Note: the PDK is modified. The flow below ran on ASAP7 with modified .lib files, in which the cells' delays, pin capacitances and power were randomly rescaled. The results are therefore not those of the original ASAP7. The other PDK files (.lef, .gds, wire RC) are unchanged.

$ cat src/rtl/alu_packet_parser.sv
// UART byte-stream packet parser: header decode, echo pass-through and 32-bit operand assembly for the ALU.
// Optional build macro ALU_PARSER_ERR_CHECK_EN enables err_o and length/opcode error checking.
module alu_packet_parser #(
  parameter logic [15:0] MAX_PAYLOAD = 16'd1020
) (
  input  logic        clk_i,
  input  logic        rst_ni,
  input  logic [7:0]  rx_data_i,
  input  logic        rx_valid_i,
  output logic        rx_ready_o,
  output logic [7:0]  echo_data_o,
  output logic        echo_valid_o,
  input  logic        echo_ready_i,
  output logic [7:0]  opcode_o,
  output logic [31:0] operand_o,
  output logic        operand_valid_o,
  input  logic        operand_ready_i,
  output logic        operand_first_o,
  output logic        operand_last_o,
  output logic        err_o
);

  // state   | meaning
  // IDLE    | waiting for opcode byte
  // RSVD    | skipping reserved header byte
  // LEN_LO  | capturing length bits [7:0]
  // LEN_HI  | capturing length bits [15:8], dispatching on opcode
  // ECHO    | payload bytes pass straight through to the transmitter
  // COLLECT | assembling 4 payload bytes into an operand
  // EMIT    | presenting an operand until the ALU accepts it
  // DRAIN   | discarding remaining payload bytes
  typedef enum logic [2:0] {
    S_IDLE, S_RSVD, S_LEN_LO, S_LEN_HI, S_ECHO, S_COLLECT, S_EMIT, S_DRAIN
  } state_t;

  localparam logic [7:0] OPCODE_ADD  = 8'h01;
  localparam logic [7:0] OPCODE_MUL  = 8'h02;
  localparam logic [7:0] OPCODE_DIV  = 8'h03;
  localparam logic [7:0] OPCODE_ECHO = 8'h04;

  state_t       r_state;
  state_t       w_next;
  state_t       w_lenhi_next;
  logic [7:0]   r_opcode;
  logic [7:0]   r_len_lo;
  logic [15:0]  r_cnt;
  logic [31:0]  r_shift;
  logic [1:0]   r_bidx;
  logic         r_first;

  logic [15:0]  w_len;
  logic         w_short;
  logic [15:0]  w_payload;
  logic         w_is_math;
  logic         w_is_echo;
  logic         w_math_ok;
  logic         w_acc;
  logic         w_emit_hs;
  logic         w_emit_last;

  assign w_len     = {rx_data_i, r_len_lo};
  assign w_short   = (w_len < 16'd4);
  // Lengths shorter than the header collapse to an empty payload.
  assign w_payload = w_short ? 16'd0 : (w_len - 16'd4);
  assign w_is_math = (r_opcode == OPCODE_ADD) || (r_opcode == OPCODE_MUL) ||
                     (r_opcode == OPCODE_DIV);
  assign w_is_echo = (r_opcode == OPCODE_ECHO);

  assign w_acc       = rx_valid_i & rx_ready_o;
  assign w_emit_hs   = operand_valid_o & operand_ready_i;
  assign w_emit_last = (r_cnt < 16'd4);

`ifdef ALU_PARSER_ERR_CHECK_EN
  logic w_len_err;
  logic r_err;

  assign w_math_ok = (w_payload[1:0] == 2'b00) && (w_payload <= MAX_PAYLOAD);
  assign w_len_err = w_short || (!w_is_math && !w_is_echo) || (w_is_math && !w_math_ok);
  assign err_o     = r_err;

  always_ff @(posedge clk_i or negedge rst_ni) begin
    if (!rst_ni) begin
      r_err <= 1'b0;
    end else begin
      r_err <= (r_state == S_LEN_HI) && w_acc && w_len_err;
    end
  end
`else
  // Without checking, a math payload with fewer than 4 bytes has nothing to emit.
  assign w_math_ok = (w_payload[15:2] != 14'd0);
  assign err_o     = 1'b0;
`endif

  always_comb begin
    w_lenhi_next = S_DRAIN;
    if (w_payload == 16'd0) begin
      w_lenhi_next = S_IDLE;
    end else if (w_is_echo) begin
      w_lenhi_next = S_ECHO;
    end else if (w_is_math && w_math_ok) begin
      w_lenhi_next = S_COLLECT;
    end
  end

  always_ff @(posedge clk_i or negedge rst_ni) begin
    if (!rst_ni) begin
      r_state <= S_IDLE;
    end else begin
      r_state <= w_next;
    end
  end

  always_comb begin
    w_next = r_state;
    case (r_state)
      S_IDLE:    if (w_acc) w_next = S_RSVD;
      S_RSVD:    if (w_acc) w_next = S_LEN_LO;
      S_LEN_LO:  if (w_acc) w_next = S_LEN_HI;
      S_LEN_HI:  if (w_acc) w_next = w_lenhi_next;
      S_ECHO:    if (w_acc && (r_cnt <= 16'd1)) w_next = S_IDLE;
      S_COLLECT: if (w_acc && (r_bidx == 2'd3)) w_next = S_EMIT;
      S_EMIT: begin
        if (w_emit_hs) begin
          if (!w_emit_last) w_next = S_COLLECT;
          else if (r_cnt == 16'd0) w_next = S_IDLE;
          else w_next = S_DRAIN;
        end
      end
      S_DRAIN: begin
        if (r_cnt == 16'd0) w_next = S_IDLE;
        else if (w_acc && (r_cnt == 16'd1)) w_next = S_IDLE;
      end
      default:   w_next = S_IDLE;
    endcase
  end

  always_comb begin
    rx_ready_o      = 1'b1;
    echo_valid_o    = 1'b0;
    echo_data_o     = 8'h00;
    operand_valid_o = 1'b0;
    operand_first_o = 1'b0;
    operand_last_o  = 1'b0;
    case (r_state)
      S_ECHO: begin
        rx_ready_o   = echo_ready_i;
        echo_valid_o = rx_valid_i;
        echo_data_o  = rx_data_i;
      end
      S_EMIT: begin
        rx_ready_o      = 1'b0;
        operand_valid_o = 1'b1;
        operand_first_o = r_first;
        operand_last_o  = w_emit_last;
      end
      default: rx_ready_o = 1'b1;
    endcase
  end

  always_ff @(posedge clk_i or negedge rst_ni) begin
    if (!rst_ni) begin
      r_opcode <= 8'h00;
      r_len_lo <= 8'h00;
      r_cnt    <= 16'd0;
      r_shift  <= 32'h0;
      r_bidx   <= 2'd0;
      r_first  <= 1'b0;
    end else begin
      if ((r_state == S_IDLE) && w_acc) begin
        r_opcode <= rx_data_i;
      end
      if ((r_state == S_LEN_LO) && w_acc) begin
        r_len_lo <= rx_data_i;
      end
      if ((r_state == S_LEN_HI) && w_acc) begin
        r_cnt   <= w_payload;
        r_first <= 1'b1;
        r_bidx  <= 2'd0;
      end
      if (((r_state == S_ECHO) || (r_state == S_COLLECT) || (r_state == S_DRAIN)) &&
          w_acc && (r_cnt != 16'd0)) begin
        r_cnt <= r_cnt - 16'd1;
      end
      // Little-endian assembly: the first byte shifts down to [7:0] after four bytes.
      if ((r_state == S_COLLECT) && w_acc) begin
        r_shift <= {rx_data_i, r_shift[31:8]};
        r_bidx  <= r_bidx + 2'd1;
      end
      if ((r_state == S_EMIT) && w_emit_hs) begin
        r_first <= 1'b0;
      end
    end
  end

  assign opcode_o  = r_opcode;
  assign operand_o = r_shift;

endmodule

$ cat config.mk
export PLATFORM = asap7
export DESIGN_NAME = alu_packet_parser
export DESIGN_NICKNAME = d
export VERILOG_FILES = /design/src/rtl/alu_packet_parser.sv
export SDC_FILE = /design/constraint.sdc
export NUM_CORES = 1
export LEC_CHECK = 0
export BC_NLDM_LIB_FILES = /design/modified/asap7sc7p5t_AO_RVT_FF_nldm_211120.lib /design/modified/asap7sc7p5t_INVBUF_RVT_FF_nldm_220122.lib /design/modified/asap7sc7p5t_OA_RVT_FF_nldm_211120.lib /design/modified/asap7sc7p5t_SIMPLE_RVT_FF_nldm_211120.lib /design/modified/asap7sc7p5t_SEQ_RVT_FF_nldm_220123.lib
export BUFFER_PORTS_ARGS = -buffer_cell BUFx4_ASAP7_75t_R
export CORE_MARGIN = 1
export CORE_UTILIZATION = 50
export CORNER = BC
export DETAILED_ROUTE_END_ITERATION = 8
export PLACE_DENSITY = 0.72
export SYNTH_ARGS = -nofsm -noshare
export SYNTH_HDL_FRONTEND = slang
export SYNTH_SLANG_ARGS = --single-unit
$ cat constraint.sdc
# times in ps, capacitances in fF
create_clock -name clk_i -period 200 [get_ports clk_i]
set_input_delay 10 -clock clk_i [delete_from_list [all_inputs] [get_ports clk_i]]
set_output_delay 10 -clock clk_i [all_outputs]
set_load 2 [all_outputs]
$ cat asap7_excerpts/config.mk
# From asap7/config.mk (excerpt)
# The design's config.mk overrides what is set with ?=.
export DONT_USE_CELLS          = *x1p*_ASAP7* *xp*_ASAP7*
export DONT_USE_CELLS          += SDF* ICG*
export IO_PLACER_H             ?= M4
export IO_PLACER_V             ?= M5
export MIN_ROUTING_LAYER       ?= M2
export MIN_CLK_ROUTING_LAYER   ?= M4
export MAX_ROUTING_LAYER       ?= M7
$ cat asap7_excerpts/tech.lef
# From asap7/lef/asap7_tech_1x_201209.lef (excerpt)
LAYER M2
  TYPE ROUTING ;
  DIRECTION HORIZONTAL ;
  WIDTH 0.018 ;
  PITCH 0.045 0.036 ;
END M2
LAYER M3
  TYPE ROUTING ;
  DIRECTION VERTICAL ;
  PITCH 0.036 ;
  WIDTH 0.018 ;
END M3
LAYER M4
  TYPE ROUTING ;
  DIRECTION HORIZONTAL ;
  PITCH 0.048 ;
  WIDTH 0.024 ;
END M4
LAYER M5
  TYPE ROUTING ;
  DIRECTION VERTICAL ;
  PITCH 0.048 ;
  WIDTH 0.024 ;
END M5
LAYER M6
  TYPE ROUTING ;
  DIRECTION HORIZONTAL ;
  PITCH 0.064 ;
  WIDTH 0.032 ;
END M6
LAYER M7
  TYPE ROUTING ;
  DIRECTION VERTICAL ;
  PITCH 0.064 ;
  WIDTH 0.032 ;
  TYPE ROUTING ;
  DIRECTION VERTICAL ;
END M7
# From asap7/lef/asap7sc7p5t_28_R_1x_220121a.lef (excerpt)
SITE asap7sc7p5t
  CLASS CORE ;
  SIZE 0.054 BY 0.270 ;
END asap7sc7p5t
$ cat asap7_excerpts/setRC.tcl
# From asap7/setRC.tcl (excerpt)
# kohm/um and fF/um, for estimates until the routed wires are extracted.
set_layer_rc -layer M2 -resistance 4.62311E-02 -capacitance 1.84542E-01
set_layer_rc -layer M3 -resistance 3.63251E-02 -capacitance 1.53955E-01
set_layer_rc -layer M4 -resistance 2.03083E-02 -capacitance 1.89434E-01
set_layer_rc -layer M5 -resistance 1.93005E-02 -capacitance 1.71593E-01
set_layer_rc -layer M6 -resistance 1.18619E-02 -capacitance 1.76146E-01
set_layer_rc -layer M7 -resistance 1.25311E-02 -capacitance 1.47030E-01
set_wire_rc -signal -resistance 3.23151E-02 -capacitance 1.73323E-01
set_wire_rc -clock -resistance 5.13971E-02 -capacitance 1.44549E-01
$ cat asap7_excerpts/modified/cells.lib
/* modified .lib: these are not the original PDK's values */
/* Excerpt of the modified library that the flow read. It holds, for a selection of cell families,
   the type with the most total area after synthesis of the first run. It also covers part of the
   worst setup path after layout of the first run. Delay tables are given for some arcs of that
   path, cut to the rows and columns near its slews and loads. Further tables are examples, with
   their first few index points only. Units and nominal conditions, the same in each file, are given
   once. Other cells, attributes and tables are omitted. */
/* /design/modified/asap7sc7p5t_AO_RVT_FF_nldm_211120.lib (modified) */
library (asap7sc7p5t_AO_RVT_FF_nldm_211120) {
  delay_model : table_lookup;
  capacitive_load_unit (1,ff);
  leakage_power_unit : "1pW";
  time_unit : "1ps";
  voltage_unit : "1V";
  input_threshold_pct_fall : 50;
  input_threshold_pct_rise : 50;
  nom_voltage : 0.77;
  output_threshold_pct_fall : 50;
  output_threshold_pct_rise : 50;
  slew_lower_threshold_pct_fall : 10;
  slew_lower_threshold_pct_rise : 10;
  slew_upper_threshold_pct_fall : 90;
  slew_upper_threshold_pct_rise : 90;
  lu_table_template (delay_template_7x7_x1) {
    variable_1 : input_net_transition;
    variable_2 : total_output_net_capacitance;
  }
  power_lut_template (power_template_7x7_x1) {
    variable_1 : input_transition_time;
    variable_2 : total_output_net_capacitance;
  }
  cell (AO21x1_ASAP7_75t_R) {
    area : 0.08748;
    leakage_power () {
      value : 37.7269;
    }
    pin (Y) {
      direction : output;
      function : "(A1 * A2) + (B)";
      internal_power () {
        related_pin : "B";
        when : "(!A1 * !A2)";
        rise_power (power_template_7x7_x1) {
          index_1 ("5, 10");
          index_2 ("0.72, 1.44");
          values ( \
            "0.198055, 0.207373", \
            "0.188545, 0.196212" \
          );
        }
      }
    }
    pin (A1) {
      direction : input;
      capacitance : 0.520807;
      rise_capacitance : 0.520807;
      fall_capacitance : 0.513741;
    }
    pin (A2) {
      direction : input;
      capacitance : 0.532705;
      rise_capacitance : 0.532705;
      fall_capacitance : 0.532561;
    }
    pin (B) {
      direction : input;
      capacitance : 0.532949;
      rise_capacitance : 0.526527;
      fall_capacitance : 0.532949;
    }
  }
  cell (AOI211x1_ASAP7_75t_R) {
    area : 0.17496;
    pin (Y) {
      direction : output;
      function : "(!A1 * !B * !C) + (!A2 * !B * !C)";
      timing () {
        related_pin : "A2";
        timing_sense : negative_unate;
        timing_type : combinational;
        cell_fall (delay_template_7x7_x1) {
          index_1 ("10, 20");
          index_2 ("0.72, 1.44");
          values ( \
            "12.6474, 15.7132", \
            "15.6297, 18.6092" \
          );
        }
      }
    }
    pin (A1) {
      direction : input;
      capacitance : 0.769247;
      rise_capacitance : 0.761964;
      fall_capacitance : 0.769247;
    }
    pin (A2) {
      direction : input;
      capacitance : 0.83748;
      rise_capacitance : 0.824197;
      fall_capacitance : 0.83748;
    }
    pin (B) {
      direction : input;
      capacitance : 0.819061;
      rise_capacitance : 0.80536;
      fall_capacitance : 0.819061;
    }
    pin (C) {
      direction : input;
      capacitance : 0.890131;
      rise_capacitance : 0.890131;
      fall_capacitance : 0.888745;
    }
  }
}
/* /design/modified/asap7sc7p5t_INVBUF_RVT_FF_nldm_220122.lib (modified) */
library (asap7sc7p5t_INVBUF_RVT_FF_nldm_211120) {
  lu_table_template (delay_template_7x7_x1) {
    variable_1 : input_net_transition;
    variable_2 : total_output_net_capacitance;
  }
  cell (BUFx2_ASAP7_75t_R) {
    area : 0.0729;
    leakage_power () {
      value : 55.6663;
    }
    pin (Y) {
      direction : output;
      function : "A";
    }
    pin (A) {
      direction : input;
      capacitance : 0.507797;
      rise_capacitance : 0.507797;
      fall_capacitance : 0.507501;
    }
  }
  cell (BUFx6f_ASAP7_75t_R) {
    area : 0.1458;
    pin (Y) {
      direction : output;
      function : "A";
      timing () {
        related_pin : "A";
        timing_sense : positive_unate;
        timing_type : combinational;
        cell_rise (delay_template_7x7_x1) {
          index_1 ("10, 20, 40, 80");
          index_2 ("5.76, 11.52");
          values ( \
            "10.5451, 12.6708", \
            "12.4101, 14.545", \
            "14.9805, 17.1689", \
            "18.3448, 20.6063" \
          );
        }
      }
    }
    pin (A) {
      direction : input;
      capacitance : 1.17318;
      rise_capacitance : 1.17318;
      fall_capacitance : 1.17007;
    }
  }
  cell (INVx1_ASAP7_75t_R) {
    area : 0.04374;
    leakage_power () {
      value : 13.0465;
    }
    pin (Y) {
      direction : output;
      function : "!A";
      timing () {
        related_pin : "A";
        timing_sense : negative_unate;
        timing_type : combinational;
        cell_rise (delay_template_7x7_x1) {
          index_1 ("5, 10, 20");
          index_2 ("0.72, 1.44, 2.88");
          values ( \
            "4.63325, 6.39499, 9.84474", \
            "5.95176, 7.89517, 11.3294", \
            "7.81771, 10.3991, 14.4669" \
          );
        }
      }
    }
    pin (A) {
      direction : input;
      capacitance : 0.64953;
      rise_capacitance : 0.649494;
      fall_capacitance : 0.64953;
    }
  }
}
/* /design/modified/asap7sc7p5t_OA_RVT_FF_nldm_211120.lib (modified) */
library (asap7sc7p5t_OA_RVT_FF_nldm_211120) {
  lu_table_template (delay_template_7x7_x1) {
    variable_1 : input_net_transition;
    variable_2 : total_output_net_capacitance;
  }
  power_lut_template (power_template_7x7_x1) {
    variable_1 : input_transition_time;
    variable_2 : total_output_net_capacitance;
  }
  cell (OA21x2_ASAP7_75t_R) {
    area : 0.10206;
    leakage_power () {
      value : 89.9787;
    }
    pin (Y) {
      direction : output;
      function : "(A1 * B) + (A2 * B)";
      timing () {
        related_pin : "A1";
        timing_sense : positive_unate;
        timing_type : combinational;
        cell_rise (delay_template_7x7_x1) {
          index_1 ("5, 10");
          index_2 ("1.44, 2.88");
          values ( \
            "8.67905, 10.0833", \
            "9.49003, 10.8946" \
          );
        }
      }
      internal_power () {
        related_pin : "B";
        when : "(!A1 * A2)";
        rise_power (power_template_7x7_x1) {
          index_1 ("5, 10");
          index_2 ("1.44, 2.88");
          values ( \
            "0.19899, 0.208199", \
            "0.193583, 0.202181" \
          );
        }
      }
    }
    pin (A1) {
      direction : input;
      capacitance : 0.618357;
      rise_capacitance : 0.61012;
      fall_capacitance : 0.618357;
    }
    pin (A2) {
      direction : input;
      capacitance : 0.64849;
      rise_capacitance : 0.64849;
      fall_capacitance : 0.648421;
    }
    pin (B) {
      direction : input;
      capacitance : 0.636321;
      rise_capacitance : 0.636321;
      fall_capacitance : 0.629252;
    }
  }
}
/* /design/modified/asap7sc7p5t_SIMPLE_RVT_FF_nldm_211120.lib (modified) */
library (asap7sc7p5t_SIMPLE_RVT_FF_nldm_250407) {
  lu_table_template (delay_template_7x7) {
    variable_1 : input_net_transition;
    variable_2 : total_output_net_capacitance;
  }
  cell (AND3x1_ASAP7_75t_R) {
    area : 0.08748;
    cell_leakage_power : 32.2411;
    leakage_power () {
      value : 32.2411;
    }
    pin (Y) {
      direction : output;
      function : "(A * B * C)";
    }
    pin (A) {
      direction : input;
      capacitance : 0.705588;
      rise_capacitance : 0.704616;
      fall_capacitance : 0.705588;
    }
    pin (B) {
      direction : input;
      capacitance : 0.661443;
      rise_capacitance : 0.661443;
      fall_capacitance : 0.649378;
    }
    pin (C) {
      direction : input;
      capacitance : 0.69705;
      rise_capacitance : 0.69705;
      fall_capacitance : 0.684156;
    }
  }
  cell (AND3x4_ASAP7_75t_R) {
    area : 0.20412;
    pin (Y) {
      direction : output;
      function : "(A * B * C)";
      timing () {
        related_pin : "B";
        timing_sense : positive_unate;
        timing_type : combinational;
        cell_fall (delay_template_7x7) {
          index_1 ("20, 40");
          index_2 ("2.88, 5.76");
          values ( \
            "17.0725, 18.8629", \
            "21.4386, 23.2731" \
          );
        }
      }
    }
    pin (A) {
      direction : input;
      capacitance : 1.17208;
      rise_capacitance : 1.16989;
      fall_capacitance : 1.17208;
    }
    pin (B) {
      direction : input;
      capacitance : 1.12397;
      rise_capacitance : 1.12397;
      fall_capacitance : 1.0891;
    }
    pin (C) {
      direction : input;
      capacitance : 1.16229;
      rise_capacitance : 1.16229;
      fall_capacitance : 1.12622;
    }
  }
  cell (NAND2x1_ASAP7_75t_R) {
    area : 0.08748;
    cell_leakage_power : 29.9393;
    leakage_power () {
      value : 29.9393;
    }
    pin (Y) {
      direction : output;
      function : "(!A) + (!B)";
      timing () {
        related_pin : "A";
        timing_sense : negative_unate;
        timing_type : combinational;
        cell_rise (delay_template_7x7) {
          index_1 ("5, 10");
          index_2 ("0.72, 1.44, 2.88");
          values ( \
            "7.75494, 9.7572, 13.6493", \
            "9.39398, 11.4082, 15.3268" \
          );
        }
      }
    }
    pin (A) {
      direction : input;
      capacitance : 1.14372;
      rise_capacitance : 1.14372;
      fall_capacitance : 1.10803;
    }
    pin (B) {
      direction : input;
      capacitance : 1.14538;
      rise_capacitance : 1.14368;
      fall_capacitance : 1.14538;
    }
  }
  cell (NOR2x1_ASAP7_75t_R) {
    area : 0.08748;
    cell_leakage_power : 24.7714;
    leakage_power () {
      value : 24.7714;
    }
    pin (Y) {
      direction : output;
      function : "(!A * !B)";
    }
    pin (A) {
      direction : input;
      capacitance : 0.91513;
      rise_capacitance : 0.88431;
      fall_capacitance : 0.91513;
    }
    pin (B) {
      direction : input;
      capacitance : 0.92752;
      rise_capacitance : 0.92752;
      fall_capacitance : 0.925873;
    }
  }
  cell (NOR2x2_ASAP7_75t_R) {
    area : 0.1458;
    pin (Y) {
      direction : output;
      function : "(!A * !B)";
      timing () {
        related_pin : "A";
        timing_sense : negative_unate;
        timing_type : combinational;
        cell_rise (delay_template_7x7) {
          index_1 ("5, 10");
          index_2 ("5.76, 11.52");
          values ( \
            "10.6445, 16.9748", \
            "11.7425, 18.093" \
          );
        }
      }
    }
    pin (A) {
      direction : input;
      capacitance : 1.77098;
      rise_capacitance : 1.71258;
      fall_capacitance : 1.77098;
    }
    pin (B) {
      direction : input;
      capacitance : 1.87033;
      rise_capacitance : 1.87033;
      fall_capacitance : 1.86678;
    }
  }
  cell (OR3x1_ASAP7_75t_R) {
    area : 0.08748;
    cell_leakage_power : 35.6753;
    leakage_power () {
      value : 35.6753;
    }
    pin (Y) {
      direction : output;
      function : "(A) + (B) + (C)";
      timing () {
        related_pin : "A";
        timing_sense : positive_unate;
        timing_type : combinational;
        cell_rise (delay_template_7x7) {
          index_1 ("5, 10");
          index_2 ("0.72, 1.44, 2.88");
          values ( \
            "6.29088, 7.60164, 10.0585", \
            "7.17709, 8.4895, 10.951" \
          );
        }
      }
    }
    pin (A) {
      direction : input;
      capacitance : 0.568715;
      rise_capacitance : 0.568715;
      fall_capacitance : 0.567646;
    }
    pin (B) {
      direction : input;
      capacitance : 0.533473;
      rise_capacitance : 0.52327;
      fall_capacitance : 0.533473;
    }
    pin (C) {
      direction : input;
      capacitance : 0.562253;
      rise_capacitance : 0.550852;
      fall_capacitance : 0.562253;
    }
  }
  cell (TIEHIx1_ASAP7_75t_R) {
    area : 0.04374;
    cell_leakage_power : 0.380532;
    leakage_power () {
      value : 0.380532;
    }
    pin (H) {
      direction : output;
      function : "1";
    }
  }
  cell (XNOR2x2_ASAP7_75t_R) {
    area : 0.16038;
    cell_leakage_power : 112.686;
    leakage_power () {
      value : 112.686;
    }
    pin (Y) {
      direction : output;
      function : "(A * B) + (!A * !B)";
      timing () {
        related_pin : "A";
        timing_sense : non_unate;
        timing_type : combinational;
        cell_rise (delay_template_7x7) {
          index_1 ("5, 10");
          index_2 ("1.44, 2.88, 5.76");
          values ( \
            "15.5515, 17.252, 20.3051", \
            "16.418, 18.1226, 21.1727" \
          );
        }
      }
    }
    pin (A) {
      direction : input;
      capacitance : 1.23375;
      rise_capacitance : 1.22645;
      fall_capacitance : 1.23375;
    }
    pin (B) {
      direction : input;
      capacitance : 1.15635;
      rise_capacitance : 1.15635;
      fall_capacitance : 1.04677;
    }
  }
}
/* /design/modified/asap7sc7p5t_SEQ_RVT_FF_nldm_220123.lib (modified) */
library (asap7sc7p5t_SEQ_RVT_FF_nldm_220123) {
  lu_table_template (delay_template_7x7) {
    variable_1 : input_net_transition;
    variable_2 : total_output_net_capacitance;
  }
  power_lut_template (passive_power_template_7x1) {
    variable_1 : input_transition_time;
  }
  cell (DFFASRHQNx1_ASAP7_75t_R) {
    area : 0.37908;
    leakage_power () {
      value : 99.1489;
    }
    pin (QN) {
      direction : output;
      function : "IQN";
      timing () {
        related_pin : "CLK";
        timing_sense : non_unate;
        timing_type : rising_edge;
        cell_fall (delay_template_7x7) {
          index_1 ("10, 20");
          index_2 ("1.44, 2.88, 5.76");
          values ( \
            "36.5208, 42.0162, 50.3947", \
            "38.9533, 44.4562, 52.8351" \
          );
        }
      }
    }
    pin (CLK) {
      direction : input;
      capacitance : 0.508184;
      rise_capacitance : 0.508184;
      fall_capacitance : 0.507988;
      internal_power () {
        when : "(!D * !RESETN * !SETN * !QN)";
        rise_power (passive_power_template_7x1) {
          index_1 ("5, 10, 20");
          values ( \
            "0.38802, 0.382406, 0.376968" \
          );
        }
      }
    }
    pin (D) {
      direction : input;
      capacitance : 0.629663;
      rise_capacitance : 0.629663;
      fall_capacitance : 0.626716;
    }
    pin (RESETN) {
      direction : input;
      capacitance : 0.810938;
      rise_capacitance : 0.810938;
      fall_capacitance : 0.808306;
    }
    pin (SETN) {
      direction : input;
      capacitance : 1.1761;
      rise_capacitance : 1.17373;
      fall_capacitance : 1.1761;
    }
    ff (IQN,IQNN) {
      clear : "!SETN";
      clocked_on : "CLK";
      next_state : "!D";
      preset : "!RESETN";
    }
  }
}
(results with the modified .lib)
[The excerpt's cells in the synthesized netlist of the first run]
Cells by type
  DFFASRHQNx1: count 70, area 26.536 µm²
  AO21x1: count 44, area 3.849 µm²
  OA21x2: count 34, area 3.470 µm²
  NAND2x1: count 35, area 3.062 µm²
  INVx1: count 67, area 2.931 µm²
  AND3x1: count 27, area 2.362 µm²
  NOR2x1: count 26, area 2.274 µm²
  BUFx2: count 26, area 1.895 µm²
  OR3x1: count 12, area 1.050 µm²
  XNOR2x2: count 6, area 0.962 µm²
  BUFx6f: count 6, area 0.875 µm²
  AOI211x1: count 4, area 0.700 µm²
  AND3x4: count 2, area 0.408 µm²
  NOR2x2: count 1, area 0.146 µm²
  TIEHIx1: count 1, area 0.044 µm²
  types not in the excerpt (26): count 91, area 10.673 µm²
  total: count 452, area 61.236 µm²

[Worst setup path after layout of the first run, arc by arc]
Loads are pin plus wire capacitance. Wire resistance can move a delay away from a plain table lookup.
Start of the path
  path type: register -> register
  clock arrival at the launching flip-flop: 33.1 ps
Arcs
  DFFASRHQNx1: arc CLK -> QN, edges rise -> fall, wire delay to the input 0.0 ps, slew at the input 13.4 ps, load 3.28 fF, arc delay 43.9 ps, arrival at the output 77.0 ps
  AND3x4: arc B -> Y, edges fall -> fall, wire delay to the input 0.2 ps, slew at the input 25.7 ps, load 3.69 fF, arc delay 18.7 ps, arrival at the output 95.9 ps
  AND5x2: arc C -> Y, edges fall -> fall, wire delay to the input 0.3 ps, slew at the input 7.3 ps, load 4.54 fF, arc delay 16.6 ps, arrival at the output 112.9 ps
  AND3x4: arc A -> Y, edges fall -> fall, wire delay to the input 0.4 ps, slew at the input 11.8 ps, load 3.46 fF, arc delay 14.2 ps, arrival at the output 127.5 ps
  NOR2x2: arc A -> Y, edges fall -> rise, wire delay to the input 0.2 ps, slew at the input 7.0 ps, load 8.20 fF, arc delay 13.5 ps, arrival at the output 141.1 ps
  BUFx6f: arc A -> Y, edges rise -> rise, wire delay to the input 0.6 ps, slew at the input 25.2 ps, load 5.88 fF, arc delay 12.9 ps, arrival at the output 154.7 ps
  AND4x1: arc D -> Y, edges rise -> rise, wire delay to the input 0.4 ps, slew at the input 7.4 ps, load 3.48 fF, arc delay 22.3 ps, arrival at the output 177.4 ps
  AOI211x1: arc A2 -> Y, edges rise -> fall, wire delay to the input 0.4 ps, slew at the input 19.7 ps, load 0.56 fF, arc delay 14.9 ps, arrival at the output 192.6 ps
  AO221x1: arc C -> Y, edges fall -> fall, wire delay to the input 0.0 ps, slew at the input 16.8 ps, load 0.77 fF, arc delay 23.3 ps, arrival at the output 216.0 ps
At the end point
  arrival time: 216.1 ps
  data required time: 229.5 ps
  setup slack: 13.5 ps

(results with the modified .lib)
==> results of run 1 <==
## sequential cells by signal, indices dropped and copies added (netlist names)
signal / flops
operand_o: 32
r_cnt: 16
opcode_o: 8
r_len_lo: 8
r_state: 3
r_bidx: 2
r_first: 1
## worst reg2reg max path, stage delays in order, from the launching register on
cell,delay [ps]
DFFASRHQNx1,44
AND3x4,19
AND5x2,17
AND3x4,15
NOR2x2,14
BUFx6f,14
AND4x1,23
AOI211x1,15
AO221x1,23
## cell type report
type	count	area, µm²	area share [%]
repair buffers	95	9.16	12.3
inverters	67	2.93	3.94
flip-flops and latches	70	26.5	35.6
clock inverters	6	0.569	0.764
multi-input cells	280	28.8	38.7
tie cells	71	3.11	4.17
well taps	80	2.33	3.13
clock buffers	10	0.991	1.33
## per-layer routing
layer / track usage, % / vias to the layer above / part of all wire, %
M7: 0 / - / 0
M1: - / 1710 / -
M6: 0 / 0 / 0
M2: 21.5 / 2410 / 39
M3: 16.5 / 262 / 47
M4: 3.21 / 39 / 11
M5: 2.07 / 0 / 2.3
## metrics by stage
stage | worst slack (ps) | std cells | cell area (µm²) | total power (µW)
2_1_floorplan | 26.5 | 521 | 64.3 | 2690
6_report | 13.5 | 679 | 74.4 | 3420
3_5_place_dp | 15.7 | 648 | 71.8 | 3090
4_1_cts | 14.3 | 679 | 74.4 | 3430
3_3_place_gp | 18.8 | 648 | 71.8 | 3070
5_1_grt | 8.14 | 679 | 74.4 | 3530
## cell families after synthesis
kind of cell | after synthesis
compound gates | 116
buf+inv | 100
xor+xnor | 7
other cells | 2
flops | 70
simple gates | 157
## path summary, 6_finish.rpt
| path | start | to | slack (ps) |
|---|---|---|---|
| setup / recovery | r_cnt[3] | r_cnt[10] | 13 |
| hold / removal | rst_ni | r_cnt[13] | -0.8 |
| setup reg to reg | r_cnt[3] | r_cnt[10] | 13 |
| hold reg to reg | operand_o[10] | operand_o[2] | 37 |
| max in group asynchronous | rst_ni | r_len_lo[5] | 161 |
| min in group clk_i | rx_valid_i | r_state[2] | 3 |
## cells in the final DEF, fill, tap and decap left out, types with 3 or more instances in the layout
cell / netlist / layout
OA21x2: 34 / 34
DFFASRHQNx1: 70 / 70
BUFx4: 0 / 74
NAND2x1: 35 / 35
OR4x1: 5 / 5
AOI211x1: 4 / 4
OAI21x1: 6 / 6
XNOR2x2: 6 / 6
AO21x1: 44 / 44
NAND3x1: 3 / 3
OR3x1: 12 / 12
NOR2x1: 26 / 26
INVx1: 67 / 67
TIEHIx1: 1 / 70
OR2x2: 7 / 7
AND3x1: 27 / 27
AOI21x1: 7 / 7
OR5x1: 3 / 3
AND4x1: 7 / 7
AO221x1: 3 / 3
BUFx3: 1 / 13
BUFx2: 26 / 16
OA211x2: 7 / 7
AND2x2: 22 / 22
## report_power, final
group	switching [µW]	internal [µW]
Sequential	253	1070
Combinational	751	1000
Clock	210	127
## timing repair
item,in CTS,in global routing
hold buffers,15,0
setup buffers,0,0
hold endpoints to repair,75,0
==> run metrics, run 1 <==
PwrDens=45900 mW/mm²; clk slew on worst S/H paths=around 13 ps; Hold Slack=-0.834 ps; Final Slew Violations=0; max_cap viols=0; first-pass GRT wire length=about 1.9 mm; Remaining DRCs=0; crit path max fanout=11; fin crit period=approximately 190 ps; DR WL M3=between 500 and 600 µm; drt first pass iters=4; XOR/XNOR share of the synthesized area=1.83%; share of layout cells above drive strength 1=33.9%; Mapped Area=between 60 and 70 µm²; CP delay by family, top=simple AND/OR/NAND/NOR gates; post-detail-place hpwl=877 µm; Detailed Route WL=~1.2 mm; Die Y=between 10 and 15 µm; Crit path largest cell delay=44 ps; cell types occupying the most area after synthesis=DFFASRHQNx1 43%, AO21x1 6.3%, OA21x2 5.7%, NAND2x1 5.0%, INVx1 4.8%; worst endpoint required time=about 230 ps; post-synthesis area per instance=0.135 µm²; CTS Sinks=70; port buffer count=65; critical-path cell list=AND3x4 > AND5x2 > AND3x4 > NOR2x2 > BUFx6f > AND4x1 > AOI211x1 > AO221x1; final net count=607; outcome=finished, violations left; simple-gate share of the synthesized area=about a quarter; Worst Path Class, Setup=flip-flop to flip-flop; Peak VDD IR=~0.022 V; via count=approximately 4400; crit start category=flip-flop; CTS tree=done; Compound-Gate Fraction of Synth Area=about a fifth; Final Hold Fails=4; post-synth top area cell=DFFASRHQNx1; P_leak=between 0.02 and 0.025 µW; die area=171 µm²; Adder-Cell Fraction of Synth Area=0%; Synth top cells by count=70 x DFFASRHQNx1, 67 x INVx1, 44 x AO21x1; ANT nets after route=0; Least-Margin Pin Slew=between 100 and 150 ps; Setup-failing EPs final=0; largest net degree at the start of global routing=64; Synth top area share=43.3%; M2 Wirelength=470 µm; Starting Density=roughly 51%; worst hold path class=input port to async pin; Syn Inst Count=between 400 and 500; post-synth cell types=about 40; average wire per standard cell=approximately 1.8 µm; Stages on worst setup path=8; Placeable Area=about 120 µm²; routed wl M4=around 140 µm; Final Cycle Share=just over 90%; largest family of logic cells by synthesized area=simple AND/OR/NAND/NOR gates; warnings from Yosys=1; R2R depth=8; RSZ-0062 raised after global routing=false; crit-path most repeated cell=AND3x4; Clock Path Buffers=2; vias in the first global route=slightly below 4000; via-per-instance ratio=between 6 and 7; Clock Latency Late Sink=about 34 ps; Slew headroom=56.6%; CTS H-Tree Depth=3; CTS buffer count=9; Seq/Total Area, Yosys=between 40 and 50%; Crit. End Element=flip-flop; Iter 0 DRT Violations=112; final RePlAce weighted congestion=roughly 0.58; CP bufs+invs=1; arrival time worst endpoint=between 200 and 250 ps; Fillers=653; ANT cells=0; setup TNS=0 ps; failing checks=hold timing; gr ovfl total=0; # IOs=67; Post-synth top flop=DFFASRHQNx1; synth-to-layout area growth=21.6%; async set-reset flop share out of synthesis=100%; clk root buf=BUFx4; Setup Skew=between 2 and 2.5 ps; DIE WIDTH=between 10 and 15 µm; Final Util=62.6%; CTS resizes=0; Cell Rows=40; GRT Total Usage=8.77%; top-count cell post-synth=DFFASRHQNx1; fmax=between 5 and 6 GHz; slowest CP cell=DFFASRHQNx1; #FFs+latches synth=70
Power figures use the tool's default switching activity.
==> inputs of run 2 (changes only) <==
Settings changed: CORE_UTILIZATION 50 to 35, GPL_ROUTABILITY_DRIVEN set to 0, PLACE_DENSITY 0.72 to unset.
Clock period 200 ps to 210 ps, I/O delays scaled along.
(results with the modified .lib)
==> run metrics, run 2 (synthesized netlist as in run 1, its figures left out) <==
outcome=finished, violations left; failing checks=hold timing; Hold Slack=-0.426 ps; Logic pwr share=about half; Worst Path Class, Setup=flip-flop to flip-flop; FF+latch area=26.5 µm²; clk root buf=BUFx4; largest net degree at the start of global routing=between 60 and 70; Setup Skew=between 2 and 3 ps; worst endpoint required time=between 200 and 250 ps; fmax=around 5.2 GHz; cell area after layout=74.3 µm²; Starting Density=roughly 36%; slowest CP cell=DFFASRHQNx1; die area=between 200 and 250 µm²; Crit path largest cell delay=around 57 ps; arrival time worst endpoint=221 ps; clk slew on worst S/H paths=around 14 ps; max_cap viols=0; most frequent cells in the layout=74 x BUFx4, 70 x DFFASRHQNx1, 70 x TIEHIx1; RSZ-0062 raised after global routing=false; average wire per standard cell=1.88 µm; post-detail-place hpwl=~950 µm; max FFs per register=32; ANT cells=0; P_leak=around 0.021 µW; placed cell area=71.9 µm²; Post-CTS Setup Inserts=0; CTS tree=done; vias in the first global route=roughly 4200; # IOs=67; Pint=around 2100 µW; Iter 0 DRT Violations=around 110; Detailed Route WL=around 1.3 mm; PwrDens=between 40000 and 50000 mW/mm²; port buffer count=65; synth-to-layout area growth=21.4%; Remaining DRCs=0; hold buffers post-CTS=15; critical-path cell list=NAND2x2 > OR5x1 > OR3x2 > AO22x2 > OR3x1 > OA211x2 > AO221x2; Final WS setup=around 18 ps; Clock power frac=approximately a tenth; Sw Ratio=between 30% and 40%; Peak VDD IR=just over 0.007 V; Sw Pwr=~1200 µW; Cell Rows=between 40 and 50; worst hold path class=input port to async pin; Final Slew Violations=0; Sequential Power Share=39.0%; Crit. End Element=flip-flop; CTS buffer count=9; ANT nets after route=0; CTS H-Tree Depth=3; Setup WS pre-CTS=about 22 ps; Placeable Area=around 170 µm²; DIE WIDTH=around 15 µm; via-per-instance ratio=between 6 and 7; Die Y=15.2 µm; share of layout cells above drive strength 1=33.3%; CTS resizes=0; Design Power=around 3200 µW; Fillers=just under 900; fin crit period=192 ps; crit path max fanout=7; crit start category=flip-flop; Final Hold Fails=1; drt first pass iters=3; gr ovfl total=0; via count=between 4000 and 5000; Least-Margin Pin Slew=119 ps; Clock Latency Late Sink=roughly 34 ps; most common cell after layout, fill and taps aside=BUFx4; setup TNS=0 ps; CTS Sinks=70; final net count=approximately 600; GRT Total Usage=under 10%; first-pass GRT wire length=2.08 mm; Slew headroom=between 60 and 70%; Multi-input gate area=slightly below 30 µm²; Clock Path Buffers=2; Setup-failing EPs final=0; Final Cycle Share=approximately nine tenths
-- run 2: power groups by stage --
| stage | Clock (µW) | Sequential, µW | Combinational, µW |
|---|---|---|---|
| after floorplan | 0 | 1200 | 1360 |
| after global placement | 0 | 1270 | 1650 |
| after detailed placement | 0 | 1270 | 1670 |
| after CTS | 306 | 1260 | 1680 |
| after global routing | 322 | 1280 | 1750 |
| final | 300 | 1260 | 1670 |
-- run 2: metal layers --
layer | vias up | wire length [µm] | global-route usage [%]
M1 | 1701 | - | -
M2 | 2477 | 539 | 16.6
M3 | 228 | 617 | 13.6
M4 | 43 | 99 | 1.89
M5 | 0 | 44 | 2.47
M6 | 0 | 0 | 0
M7 | - | 0 | 0
-- run 2: metrics by stage --
step | utilization, % | cells
detailed placement | 42.1 | 660
global route | 43.5 | 690
CTS | 43.5 | 690
finish | 43.5 | 690
floorplan | - | 521
global placement | 42.1 | 660
-- run 2: worst max-delay path, delay by kind of cell (launching register included) --
| kind | cells | cell delay (ps) |
|---|---|---|
| compound gates | 3 | 56 |
| flops | 1 | 57 |
| simple gates | 4 | 73 |
-- run 2: area by class of cell --
cell class              count  area share, %
clock buffers               9           1.24
clock inverters             6          0.628
inverters                  67           3.94
multi-input cells         280           38.8
flip-flops and latches     70           35.7
well taps                  96           3.77
tie cells                  71           4.18
repair buffers             91           11.8
-- run 2: path summary, 6_finish.rpt --
check                                   start       endpoint  slack [ps]  cells past startpoint
worst max-delay path              r_len_lo[4]     r_state[0]          18                      7
worst max register to register    r_len_lo[4]     r_state[0]          18                      7
min in group clk_i               rx_data_i[0]    opcode_o[0]           4                      3
max in group asynchronous              rst_ni       r_cnt[3]         169                      4
worst min-delay path                   rst_ni       r_cnt[7]        -0.4                      3
worst min register to register  operand_o[18]  operand_o[10]          36                      2
==> inputs of run 3 (changes only) <==
Settings changed: ABC_AREA set to 1, CTS_CLUSTER_SIZE set to 40.
(results with the modified .lib)
==> run metrics, run 3 <==
post-detail-place hpwl=1.01 mm; setup TNS=0 ps; most frequent cells in the layout=77 x INVx1, 74 x BUFx4, 70 x NOR2x1, 70 x DFFASRHQNx1, 70 x TIEHIx1; final net count=between 600 and 700; Clock Latency Late Sink=between 30 and 40 ps; Crit. End Element=flip-flop; hold buffers post-CTS=18; CP delay by family, top=simple AND/OR/NAND/NOR gates; top-count cell post-synth=INVx1; CTS Sinks=70; R2R depth=10; Sw Ratio=between 30 and 40%; Cell Rows=50; via-per-instance ratio=between 6 and 7; Detailed Route WL=1.34 mm; Die Y=approximately 16 µm; largest net degree at the start of global routing=a little over 70; # IOs=between 60 and 70; CTS buffer count=9; most common cell after layout, fill and taps aside=INVx1; Remaining DRCs=0; worst endpoint required time=between 200 and 250 ps; arrival time worst endpoint=roughly 220 ps; Seq/Total Area, Yosys=about two fifths; CTS H-Tree Depth=3; GRT Total Usage=under 10%; Final Cycle Share=92.9%; port buffer count=65; Reg2Reg Setup Slack=15 ps; post-synth cell types=41; CP bufs+invs=2; cell area after layout=78.7 µm²; CTS tree=done; max FFs per register=32; Pint=between 2000 and 2500 µW; Peak VDD IR=0.00685 V; Worst R2R End=r_cnt[12]; vias in the first global route=4337; ANT cells=0; Clock power frac=around a tenth; Final Slew Violations=0; RSZ-0062 raised after global routing=false; #FFs+latches synth=70; post-synthesis area per instance=0.129 µm²; average wire per standard cell=1.79 µm; max_cap viols=0; fin crit period=~200 ps; Sw Pwr=around 1200 µW; Fillers=approximately 950; slowest CP cell=DFFASRHQNx1; Setup-failing EPs final=0; clk root buf=BUFx4; Placeable Area=roughly 180 µm²; Iter 0 DRT Violations=110; Post-synth top flop=DFFASRHQNx1; Final Util=42.8%; Least-Margin Pin Slew=about 130 ps; crit path max fanout=7; Sequential Power Share=a little under two fifths; clk slew on worst S/H paths=between 10 and 15 ps; Stages on worst setup path=10; PwrDens=41800 mW/mm²; Final Non-Filler Cells=roughly 750; synth-to-layout area growth=20.7%; Cells after DPL=roughly 700; Setup crit end=r_cnt[12]; Logic pwr share=53.0%; via count=4655; outcome=completed; first-pass GRT wire length=2.21 mm; fmax=5.13 GHz; P_leak=approximately 0.022 µW; die area=around 240 µm²; gr ovfl total=0; post-synth top area cell=DFFASRHQNx1; worst hold path class=input port to async pin; warnings from Yosys=1; ANT nets after route=0; Syn Inst Count=505; Slew headroom=57.8%; Synth top cells by count=77 x INVx1, 70 x DFFASRHQNx1, 70 x NOR2x1; async set-reset flop share out of synthesis=100%; Final Hold Fails=0; drt first pass iters=4; Starting Density=35.5%; RR Startpoint=r_state[0]; Synth top area share=40.7%; Mapped Area=65.2 µm²; Design Power=between 3000 and 4000 µW; Setup Skew=about 2.7 ps; placed cell area=roughly 76 µm²; crit start category=flip-flop; critical-path cell list=NAND2x1 > OA21x2 > INVx2 > NOR2x2 > OAI21x1 > AND2x4 > INVx3 > OAI21x1 > NAND2x1 > AND2x2; Crit. Startpoint=r_state[0]; DIE WIDTH=roughly 16 µm; Clock Path Buffers=2; CTS resizes=0; Worst Path Class, Setup=flip-flop to flip-flop; share of layout cells above drive strength 1=between 20 and 30%; Post-CTS Setup Inserts=0; cell types occupying the most area after synthesis=DFFASRHQNx1 41%, NOR2x1 9.4%, AO21x1 8.2%, OAI21x1 6.3%, INVx1 5.2%; Crit path largest cell delay=approximately 56 ps
## run 3: cell types whose count changed after synthesis, sizes merged, moves of 5 or more
cell and change:
AO21 +17, OR3 -7, AOI21 -5, BUF -7, INV +17, AND3 -7, NOR2 +49, OAI21 +29
AND4 -5, OA21 -15
## run 3: metal layers
layer  vias up  global-route usage (%)  wire, µm
M1        1824                       -         -
M3         204                    13.3       650
M2        2564                    16.6       551
M6           0                       0         0
M4          63                    2.53        96
M7           -                       0         0
M5           0                    1.66        45
## run 3: power by group through the flow
stage | Sequential, µW | Combinational (µW) | Clock, µW
6_report | 1240 | 1740 | 306
3_5_place_dp | 1250 | 1740 | 0
2_1_floorplan | 1200 | 1420 | 0
4_1_cts | 1240 | 1760 | 313
3_3_place_gp | 1250 | 1730 | 0
5_1_grt | 1260 | 1830 | 329
## run 3: stage by stage
step                      setup slack, ps  hold WS [ps]
after CTS                            17.0         0.900
after detailed placement             18.7          20.3
final                                15.0          1.91
after global routing                 8.35        0.0170
after floorplan                      43.3         -4.21
after global placement               21.6          20.4
## run 3: worst min-delay path, delay by kind of cell
kind | cells | cell delay [ps]
buf+inv | 3 | 42
## run 3: worst min-delay path by stage
stage	start	to	slack, ps	cells past startpoint
after floorplan	rst_ni	opcode_o[0]	-4	0
after global placement	operand_ready_i	r_first	20	2
after detailed placement	operand_ready_i	r_first	20	2
after CTS	rx_data_i[5]	operand_o[29]	0.9	3
after global routing	rx_data_i[5]	operand_o[29]	0.02	3
final	rst_ni	operand_o[1]	2	3
## run 3: area by class of cell
type | count | area, µm² | share of cell area, %
Multi-Input combinational cell | 323 | 32.5 | 41.3
Sequential cell | 70 | 26.5 | 33.7
Timing Repair Buffer | 87 | 8.35 | 10.6
Inverter | 84 | 3.83 | 4.87
Tie cell | 71 | 3.11 | 3.95
Tap cell | 100 | 2.92 | 3.71
Clock buffer | 10 | 1.04 | 1.32
Clock inverter | 6 | 0.437 | 0.556
## run 3: cells by family (layout without fill, tap and decap cells)
logic type	after synthesis	count (layout)	share of synthesized area, %
XOR/XNOR	6	6	1.48
buffers and inverters	110	187	9.33
other	2	71	0.134
AO/OA/AOI/OAI	132	132	21.4
flip-flops	70	70	40.7
AND/OR/NAND/NOR	185	185	27.0
